File: src/rtl/lsu_pkg.sv
// Shared types and constants for the byte-memory load/store unit.
// FSM states, access-size encoding and the memory read latency.
package lsu_pkg;

    typedef enum logic [2:0] {
        IDLE = 3'd0,
        LD0  = 3'd1,
        LD1  = 3'd2,
        LD2  = 3'd3,
        ST0  = 3'd4,
        ST1  = 3'd5,
        RESP = 3'd6
    } lsu_state_e;

    localparam logic SIZE_BYTE      = 1'b0;
    localparam logic SIZE_HALF      = 1'b1;
    localparam int   MEM_RD_LATENCY = 1;

endpackage

File: src/rtl/lsu_if.sv
// CPU request/response handshake plus byte-memory port of the load/store unit.
// slave = the unit itself, master = the CPU/memory environment around it.
interface lsu_if #(
    parameter int ADDR_W = 8,
    parameter int DATA_W = 8
) ();

    logic                  req_valid;
    logic                  req_ready;
    logic                  req_write;
    logic                  req_size;
    logic                  req_signed;
    logic [ADDR_W-1:0]     req_addr;
    logic [2*DATA_W-1:0]   req_wdata;
    logic                  resp_valid;
    logic                  resp_ready;
    logic [2*DATA_W-1:0]   resp_rdata;
    logic                  mem_write;
    logic [ADDR_W-1:0]     mem_address;
    logic [DATA_W-1:0]     mem_input_data;
    logic [DATA_W-1:0]     mem_output_data;

    modport slave (
        input  req_valid, req_write, req_size, req_signed, req_addr, req_wdata,
        input  resp_ready, mem_output_data,
        output req_ready, resp_valid, resp_rdata,
        output mem_write, mem_address, mem_input_data
    );

    modport master (
        output req_valid, req_write, req_size, req_signed, req_addr, req_wdata,
        output resp_ready, mem_output_data,
        input  req_ready, resp_valid, resp_rdata,
        input  mem_write, mem_address, mem_input_data
    );

endinterface

File: src/rtl/load_store_unit.sv
// Sequences byte/halfword loads and stores into little-endian byte accesses
// on a single-port memory whose read data arrives one cycle after the address.
module load_store_unit
    import lsu_pkg::*;
#(
    parameter int ADDR_W = 8,
    parameter int DATA_W = 8
) (
    input  logic  clk,
    input  logic  rst_n,
    lsu_if.slave  bus
);

    lsu_state_e            state_q, state_d;
    logic [ADDR_W-1:0]     addr_q, addr_d;
    logic                  size_q, size_d;
    logic                  signed_q, signed_d;
    logic [DATA_W-1:0]     wdata_hi_q, wdata_hi_d;
    logic [DATA_W-1:0]     lo_q, lo_d;
    logic [2*DATA_W-1:0]   rdata_q, rdata_d;
    logic                  resp_valid_q, resp_valid_d;
    logic                  req_ready_q, req_ready_d;
    logic                  mem_write_q, mem_write_d;
    logic [ADDR_W-1:0]     mem_address_q, mem_address_d;
    logic [DATA_W-1:0]     mem_input_data_q, mem_input_data_d;
    logic [ADDR_W-1:0]     addr_inc_s;

    // Second byte of a halfword; wraps naturally at the top of the address space.
    assign addr_inc_s = addr_q + ADDR_W'(1'b1);

    // Next-state and registered-output decode.
    always_comb begin
        state_d          = state_q;
        addr_d           = addr_q;
        size_d           = size_q;
        signed_d         = signed_q;
        wdata_hi_d       = wdata_hi_q;
        lo_d             = lo_q;
        rdata_d          = rdata_q;
        resp_valid_d     = resp_valid_q;
        req_ready_d      = req_ready_q;
        mem_write_d      = mem_write_q;
        mem_address_d    = mem_address_q;
        mem_input_data_d = mem_input_data_q;

        case (state_q)
            IDLE: begin
                if (bus.req_valid) begin
                    addr_d        = bus.req_addr;
                    size_d        = bus.req_size;
                    signed_d      = bus.req_signed;
                    wdata_hi_d    = bus.req_wdata[2*DATA_W-1:DATA_W];
                    req_ready_d   = 1'b0;
                    mem_address_d = bus.req_addr;
                    if (bus.req_write) begin
                        state_d          = ST0;
                        mem_write_d      = 1'b1;
                        mem_input_data_d = bus.req_wdata[DATA_W-1:0];
                        rdata_d          = '0;
                    end else begin
                        state_d     = LD0;
                        mem_write_d = 1'b0;
                    end
                end else begin
                    state_d = IDLE;
                end
            end
            LD0: begin
                state_d = LD1;
                if (size_q == SIZE_HALF) begin
                    mem_address_d = addr_inc_s;
                end else begin
                    mem_address_d = addr_q;
                end
            end
            LD1: begin
                lo_d = bus.mem_output_data;
                if (size_q == SIZE_BYTE) begin
                    state_d      = RESP;
                    resp_valid_d = 1'b1;
                    rdata_d      = {{DATA_W{signed_q & bus.mem_output_data[DATA_W-1]}},
                                    bus.mem_output_data};
                end else begin
                    state_d = LD2;
                end
            end
            LD2: begin
                state_d      = RESP;
                resp_valid_d = 1'b1;
                rdata_d      = {bus.mem_output_data, lo_q};
            end
            ST0: begin
                if (size_q == SIZE_HALF) begin
                    state_d          = ST1;
                    mem_write_d      = 1'b1;
                    mem_address_d    = addr_inc_s;
                    mem_input_data_d = wdata_hi_q;
                end else begin
                    state_d      = RESP;
                    mem_write_d  = 1'b0;
                    resp_valid_d = 1'b1;
                end
            end
            ST1: begin
                state_d      = RESP;
                mem_write_d  = 1'b0;
                resp_valid_d = 1'b1;
            end
            RESP: begin
                if (bus.resp_ready) begin
                    state_d      = IDLE;
                    resp_valid_d = 1'b0;
                    req_ready_d  = 1'b1;
                end else begin
                    state_d = RESP;
                end
            end
            default: begin
                state_d      = IDLE;
                req_ready_d  = 1'b1;
                resp_valid_d = 1'b0;
                mem_write_d  = 1'b0;
            end
        endcase
    end

    // State and output registers with synchronous active-low reset.
    always_ff @(posedge clk) begin
        if (!rst_n) begin
            state_q          <= IDLE;
            addr_q           <= '0;
            size_q           <= SIZE_BYTE;
            signed_q         <= 1'b0;
            wdata_hi_q       <= '0;
            lo_q             <= '0;
            rdata_q          <= '0;
            resp_valid_q     <= 1'b0;
            req_ready_q      <= 1'b1;
            mem_write_q      <= 1'b0;
            mem_address_q    <= '0;
            mem_input_data_q <= '0;
        end else begin
            state_q          <= state_d;
            addr_q           <= addr_d;
            size_q           <= size_d;
            signed_q         <= signed_d;
            wdata_hi_q       <= wdata_hi_d;
            lo_q             <= lo_d;
            rdata_q          <= rdata_d;
            resp_valid_q     <= resp_valid_d;
            req_ready_q      <= req_ready_d;
            mem_write_q      <= mem_write_d;
            mem_address_q    <= mem_address_d;
            mem_input_data_q <= mem_input_data_d;
        end
    end

    assign bus.req_ready      = req_ready_q;
    assign bus.resp_valid     = resp_valid_q;
    assign bus.resp_rdata     = rdata_q;
    assign bus.mem_write      = mem_write_q;
    assign bus.mem_address    = mem_address_q;
    assign bus.mem_input_data = mem_input_data_q;

endmodule
File: src/flat_wrapper.sv
// flat-port wrapper written by rule: the top's interface ports become plain ports
module load_store_unit_flat import lsu_pkg::*;
#(
    parameter int ADDR_W = 8,
    parameter int DATA_W = 8
)
  (clk, rst_n, bus_req_valid, bus_req_write, bus_req_size, bus_req_signed, bus_req_addr, bus_req_wdata, bus_resp_ready, bus_mem_output_data, bus_req_ready, bus_resp_valid, bus_resp_rdata, bus_mem_write, bus_mem_address, bus_mem_input_data);
  lsu_if #(.ADDR_W(ADDR_W), .DATA_W(DATA_W)) bus_i ();
  input  logic clk;
  input  logic rst_n;
  input wire logic [$bits(bus_i.req_valid)-1:0] bus_req_valid;
  input wire logic [$bits(bus_i.req_write)-1:0] bus_req_write;
  input wire logic [$bits(bus_i.req_size)-1:0] bus_req_size;
  input wire logic [$bits(bus_i.req_signed)-1:0] bus_req_signed;
  input wire logic [$bits(bus_i.req_addr)-1:0] bus_req_addr;
  input wire logic [$bits(bus_i.req_wdata)-1:0] bus_req_wdata;
  input wire logic [$bits(bus_i.resp_ready)-1:0] bus_resp_ready;
  input wire logic [$bits(bus_i.mem_output_data)-1:0] bus_mem_output_data;
  output wire logic [$bits(bus_i.req_ready)-1:0] bus_req_ready;
  output wire logic [$bits(bus_i.resp_valid)-1:0] bus_resp_valid;
  output wire logic [$bits(bus_i.resp_rdata)-1:0] bus_resp_rdata;
  output wire logic [$bits(bus_i.mem_write)-1:0] bus_mem_write;
  output wire logic [$bits(bus_i.mem_address)-1:0] bus_mem_address;
  output wire logic [$bits(bus_i.mem_input_data)-1:0] bus_mem_input_data;
  assign bus_i.req_valid = bus_req_valid;
  assign bus_i.req_write = bus_req_write;
  assign bus_i.req_size = bus_req_size;
  assign bus_i.req_signed = bus_req_signed;
  assign bus_i.req_addr = bus_req_addr;
  assign bus_i.req_wdata = bus_req_wdata;
  assign bus_i.resp_ready = bus_resp_ready;
  assign bus_i.mem_output_data = bus_mem_output_data;
  assign bus_req_ready = bus_i.req_ready;
  assign bus_resp_valid = bus_i.resp_valid;
  assign bus_resp_rdata = bus_i.resp_rdata;
  assign bus_mem_write = bus_i.mem_write;
  assign bus_mem_address = bus_i.mem_address;
  assign bus_mem_input_data = bus_i.mem_input_data;
  load_store_unit #(.ADDR_W(ADDR_W), .DATA_W(DATA_W)) u_core (.clk(clk), .rst_n(rst_n), .bus(bus_i));
endmodule
File: config.mk
export PLATFORM = asap7
export DESIGN_NAME = load_store_unit_flat
export DESIGN_NICKNAME = d
export VERILOG_FILES = /design/src/rtl/lsu_pkg.sv /design/src/rtl/lsu_if.sv /design/src/rtl/load_store_unit.sv /design/src/flat_wrapper.sv
export SDC_FILE = /design/constraint.sdc
export NUM_CORES = 1
export LEC_CHECK = 0
export ABC_AREA = 0
export BUFFER_PORTS_ARGS = -buffer_cell BUFx2_ASAP7_75t_R
export CORE_ASPECT_RATIO = 1.75
export CORE_MARGIN = 2.5
export CORE_UTILIZATION = 55
export CORNER = BC
export DETAILED_ROUTE_END_ITERATION = 10
export GPL_TIMING_DRIVEN = 0
export HOLD_SLACK_MARGIN = 10.0
export PLACE_DENSITY_LB_ADDON = 0.2
export SKIP_LAST_GASP = 1
export SLEW_MARGIN = 5
export SYNTH_ARGS = -nofsm -noshare
export SYNTH_HDL_FRONTEND = slang
export SYNTH_SLANG_ARGS = --single-unit
File: constraint.sdc
# times in ps, capacitances in fF
create_clock -name clk -period 230 [get_ports clk]
set_input_delay 11.5 -clock clk [delete_from_list [all_inputs] [get_ports clk]]
set_output_delay 11.5 -clock clk [all_outputs]
set_load 3 [all_outputs]
Yosys cells after proc, flatten, opt, wreduce, memory -nomap -nowiden
Index checks and enable logic that the tools add are counted.
{"block": "word_totals", "input_bits": 39, "ff_bits": 64, "out_inout_bits": 35, "word_cells": 73}
{"block": "classes", "n_addsub": 1, "bitwise_logic": 4, "eq_ne": 12, "n_reduce_logical": 16, "n_mux": 28}
{"cell": "$mux W16", "count": 3}
{"cell": "$mux W8", "count": 6}
{"cell": "$pmux W16 S3", "count": 1}
{"cell": "$pmux W8 S3", "count": 1}
{"cell": "$pmux W3 S6", "count": 1}
{"cell": "$pmux W8 S2", "count": 1}
{"cell": "$mux W3", "count": 4}
{"cell": "$ne A2 B2 Y1 const B", "count": 5}
{"cell": "$eq A3 B3 Y1 const B", "count": 3}
{"cell": "$reduce_and A3 Y1", "count": 3}
{"cell": "$add A8 B1 Y8 const B", "count": 1}
{"cell": "$reduce_and A4 Y1", "count": 2}
{"cell": "$mux W1", "count": 7}
{"cell": "$eq A3 B2 Y1 const B", "count": 2}
{"cell": "$pmux W1 S3", "count": 2}
{"cell": "$reduce_bool A3 Y1", "count": 2}
{"cell": "$reduce_or A2 Y1", "count": 3}
{"cell": "$reduce_or A5 Y1", "count": 1}
{"cell": "$pmux W1 S4", "count": 1}
{"cell": "$reduce_and A2 Y1", "count": 2}
{"cell": "$reduce_or A4 Y1", "count": 1}
{"cell": "$eq A3 B1 Y1 const B", "count": 1}
{"cell": "$logic_not A3 Y1", "count": 1}
{"cell": "$not A1 Y1", "count": 3}
{"cell": "other kinds (4)", "count": 4}

Logic depth before layout (Yosys ltp)
{"block": "depth", "depth_word": 4, "mapped_depth": 8, "ltp_nobuf": 5}

Worst setup path before layout
Ideal clock, no wire load.
{"block": "synth_timing", "kind": "register to register", "from": "register u_core.state_q[0]", "to": "register u_core.mem_input_data_q[0] (netlist: u_core.bus.mem_input_data[0])", "n_path_buf": 3, "path_slack_ps": 38.1, "arrival_time_ps": 176.7, "path_stages_with_launch": 9, "required_ps": 214.8, "path_cell_list": "DFFHQNx1 INVx2 OR3x1 BUFx6f OA21x2 BUFx6f BUFx4f NAND2x1 OA211x2"}
{"block": "synth_between", "elab_chain_cells": 3}
{"item": "start: declaration", "line": "load_store_unit.sv:14", "text": "lsu_state_e state_q, state_d;"}
{"item": "start signal: assignment", "line": "load_store_unit.sv:143", "text": "state_q <= state_d;"}
{"item": "$eq A3 B3 Y1 or $logic_not A3 Y1 (tied branches)", "line": "load_store_unit.sv:46", "text": "case (state_q)"}
{"item": "$ne A2 B1 Y1 (no line), or another cell as far along"}
{"item": "$reduce_and A4 Y1 (no line)"}
{"item": "end signal: assignment", "line": "load_store_unit.sv:154", "text": "mem_input_data_q <= mem_input_data_d;"}
{"item": "end: declaration", "line": "load_store_unit.sv:25", "text": "logic [DATA_W-1:0] mem_input_data_q, mem_input_data_d;"}
Several ways; a longest one is shown, not always the timed one.
A chain may end at the register's enable or synchronous reset.

Worst setup path after layout
{"block": "layout_timing", "from": "register u_core.state_q[0]", "to": "register u_core.wdata_hi_q[4]"}
{"block": "layout_between", "elab_chain_cells": 2}
{"item": "$logic_not A3 Y1", "line": "load_store_unit.sv:46"}
{"item": "$reduce_and A2 Y1 (no line)"}
{"item": "end signal: assignment", "line": "load_store_unit.sv:147", "text": "wdata_hi_q <= wdata_hi_d;"}
{"item": "end: declaration", "line": "load_store_unit.sv:18", "text": "logic [DATA_W-1:0] wdata_hi_q, wdata_hi_d;"}
Every way passes these cells.

==> metrics.cfg <==
[clock_tree]
cts_hold_buf=78
cts_tree=done
clk_path_buf_depth=2
clock_latency_ps=46
postCtsSetupBuffers=0
cts_sinks=64
root_buffer=BUFx4
clkTransAtPathRegs_ps=15
cts-htree-levels=3
cts_buffers=9
cts_resized=0

[min_path]
hp-class=in2reg
hold_depth=4
min_from=bus_req_wdata[0]
min_to=u_core.bus.mem_input_data[0]$_SDFFE_PN0P_

[floorplan]
num_rows=43
io_pins=74
die-area_um2=201.5
die_w_um=11.86
start_util_pct=57.27
fp.coreArea_um2=78.99
die_h_um=17.00

[setup_path]
critPathLaunchType=flip-flop
cp_slowest_cell=DFFHQNx1
reg2regPathDepth=7
r2r-end=u_core.wdata_hi_q[4]$_SDFFE_PN0P_
rrSetupSlack_ps=23
path_max_fanout=10
r2r-start=u_core.state_q[0]$_SDFF_PN0_
path_common_cell=NAND2x1
cp_slowest_stage_delay_ps=45
cp_num_buf_inv=3
cp-end-kind=flip-flop
critPathArrivalTime_ps=245
critPathTopFamily=simple AND/OR/NAND/NOR gates
worstSetupPathType=reg2reg
crit_required_ps=268
cp_cell_sequence=BUFx6f -> AND3x1 -> NAND2x1 -> BUFx3 -> NAND2x1 -> OA211x2 -> BUFx2

[pwr]
seq_power_share_pct=37.5
clkPwrFrac_pct=20.5
peakVddDrop_v=0.008989
p_int_w=0.001148
comb_power_share_pct=42.0
p_leak_nw=36.98
power_switching_w=0.0005523
p_per_area_mw_per_mm2=27930
switching_share_pct=32.48

[global_routing]
grt_pass1_vias=3824
gr-total-overflow=0
grt_max_degree=11
grt_first_pass_wirelength_um=1859
grtUsageTotal_pct=7.249

[placement]
post-place-ws_ps=28.19
portBuffers=72
dp_hpwl_um=826.4
globalplace.congestion=0.5360
place_inst=512

[detailed_routing]
ant_nets=0
drtIter0Drc=99
vias=3880
wire_per_inst_um=1.943
firstDrtPassIters=4
drt-vias-per-instance=6.361
wl_um=1185
drc=0

[timing]
fin_crit_ps=206.9
hold_viol=0
fin_hold_ws_ps=12.21
setup_viol=0
maxSlewHeadroom_pct=77.05
fin_skew_ps=2.373
worstMarginPinSlew_ps=73.44
post-route-worst-setup-slack_ps=23.07
fin_crit_sh_pct=89.97
rsz0062_at_grt=no
tns_ps=0
drv_slew=0
max_freq_mhz=4833

[synthesis]
yosysTopAreaCellShare_pct=41.25
syn_avg_cell_area_um2=0.1278
yosysSeqAreaShare_pct=41.25
syn_nets=393
yosysTopAreaCell=DFFHQNx1
ys_warn_count=1
synthDistinctLibCells=30
synthTopCellsByArea=DFFHQNx1, OA211x2, NAND2x1
synthCells=354
synth-seq-cells=64
syn_area_um2=45.24

[cells_and_area]
area_delta_synth_final_pct=34.58
final_common_cell=BUFx2
utilization_pct=77.08
instances_no_fill=610
layout_common_cells=BUFx2, DFFHQNx1, OA211x2, INVx1, NAND2x1
layout-drive-gt1-share_pct=56.11
num-nets-final=558
antennaDiodeCount=0

[outcome]
outcome=completed

[job]
drv_cap=0

## power groups by stage
stage,clock network (W),registers (W),logic (W)
after global placement,0,0.000651,0.000658
after floorplan,0,0.000647,0.000530
after CTS,0.000349,0.000638,0.000709
after global routing,0.000364,0.000642,0.000746
after detailed placement,0,0.000652,0.000663
final,0.000349,0.000638,0.000714
## cell families (layout without fill, tap and decap cells)
logic type	after synthesis	after routing	share of synthesized area, %
xor gates and xnor gates	4	4	1.450
AOI/OAI and AO/OA	120	120	30.42
buffers and inverters	85	255	11.05
DFF	64	64	41.25
and+or+nand+nor	81	81	15.82
## area by class of cell
cell class                      instances  area (µm²)
Multi-Input combinational cell        205       21.58
Sequential cell                        64       18.66
Fill cell                             427       18.11
Timing Repair Buffer                  154       11.23
Inverter                               60       2.639
Tap cell                               86       2.508
Buffer                                 25       2.362
Clock buffer                           15       1.837
Clock inverter                          1     0.07290
## synthesized netlist by cell type (all sizes together)
cell type	count
NAND2	32
OAI21	3
AND3	7
OR3	7
OA21	6
AO222	2
OR2	17
AO21	26
AOI21	2
OR5	1
XNOR2	2
AO221	13
AO32	3
XOR2	2
INV	60
AOI211	2
AND4	2
AND2	6
NOR2	9
DFFHQN	64
BUF	25
OA211	63
## sequential cells by signal, indices dropped and copies added (netlist names), 3 cells and up
register and count:
u_core.bus.mem_address 8, u_core.addr_q 8, u_core.state_q 3, u_core.lo_q 8, u_core.bus.mem_input_data 8, u_core.wdata_hi_q 8
u_core.bus.resp_rdata 16
## layer usage
metal	wire length (µm)	up-vias	share of wire [%]	GRT usage [%]
M2	366	2035	31	12.49
M4	117	56	9.9	2.951
M7	0	-	0	0
M5	63	0	5.3	2.862
M3	637	236	54	16.59
M6	0	0	0	0
M1	-	1553	-	-
## worst max-delay path by stage
| stage | from | slack (ps) | endpoint | depth (start not counted) |
|---|---|---|---|---|
| 2_1_floorplan | u_core.state_q[0]$_SDFF_PN0_ | 38 | u_core.bus.mem_input_data[0]$_SDFFE_PN0P_ | 8 |
| 3_3_place_gp | u_core.state_q[0]$_SDFF_PN0_ | 29 | u_core.bus.mem_input_data[0]$_SDFFE_PN0P_ | 8 |
| 3_5_place_dp | u_core.state_q[0]$_SDFF_PN0_ | 28 | u_core.bus.mem_input_data[0]$_SDFFE_PN0P_ | 8 |
| 4_1_cts | u_core.state_q[0]$_SDFF_PN0_ | 25 | u_core.wdata_hi_q[4]$_SDFFE_PN0P_ | 7 |
| 5_1_grt | u_core.state_q[0]$_SDFF_PN0_ | 17 | u_core.wdata_hi_q[4]$_SDFFE_PN0P_ | 7 |
| 6_report | u_core.state_q[0]$_SDFF_PN0_ | 23 | u_core.wdata_hi_q[4]$_SDFFE_PN0P_ | 7 |
## metrics by stage
step | power [W] | instance area, µm²
6_report | 0.001700 | 60.89
5_1_grt | 0.001752 | 60.89
4_1_cts | 0.001696 | 60.59
3_5_place_dp | 0.001315 | 53.00
3_3_place_gp | 0.001309 | 53.00
2_1_floorplan | 0.001177 | 45.24
## worst register-to-register path: stages, from the launching register on
cell,delay (ps)
DFFHQNx1,45
BUFx6f,19
AND3x1,27
NAND2x1,30
BUFx3,33
NAND2x1,11
OA211x2,21
BUFx2,13
(Power assumes the default switching activity.)
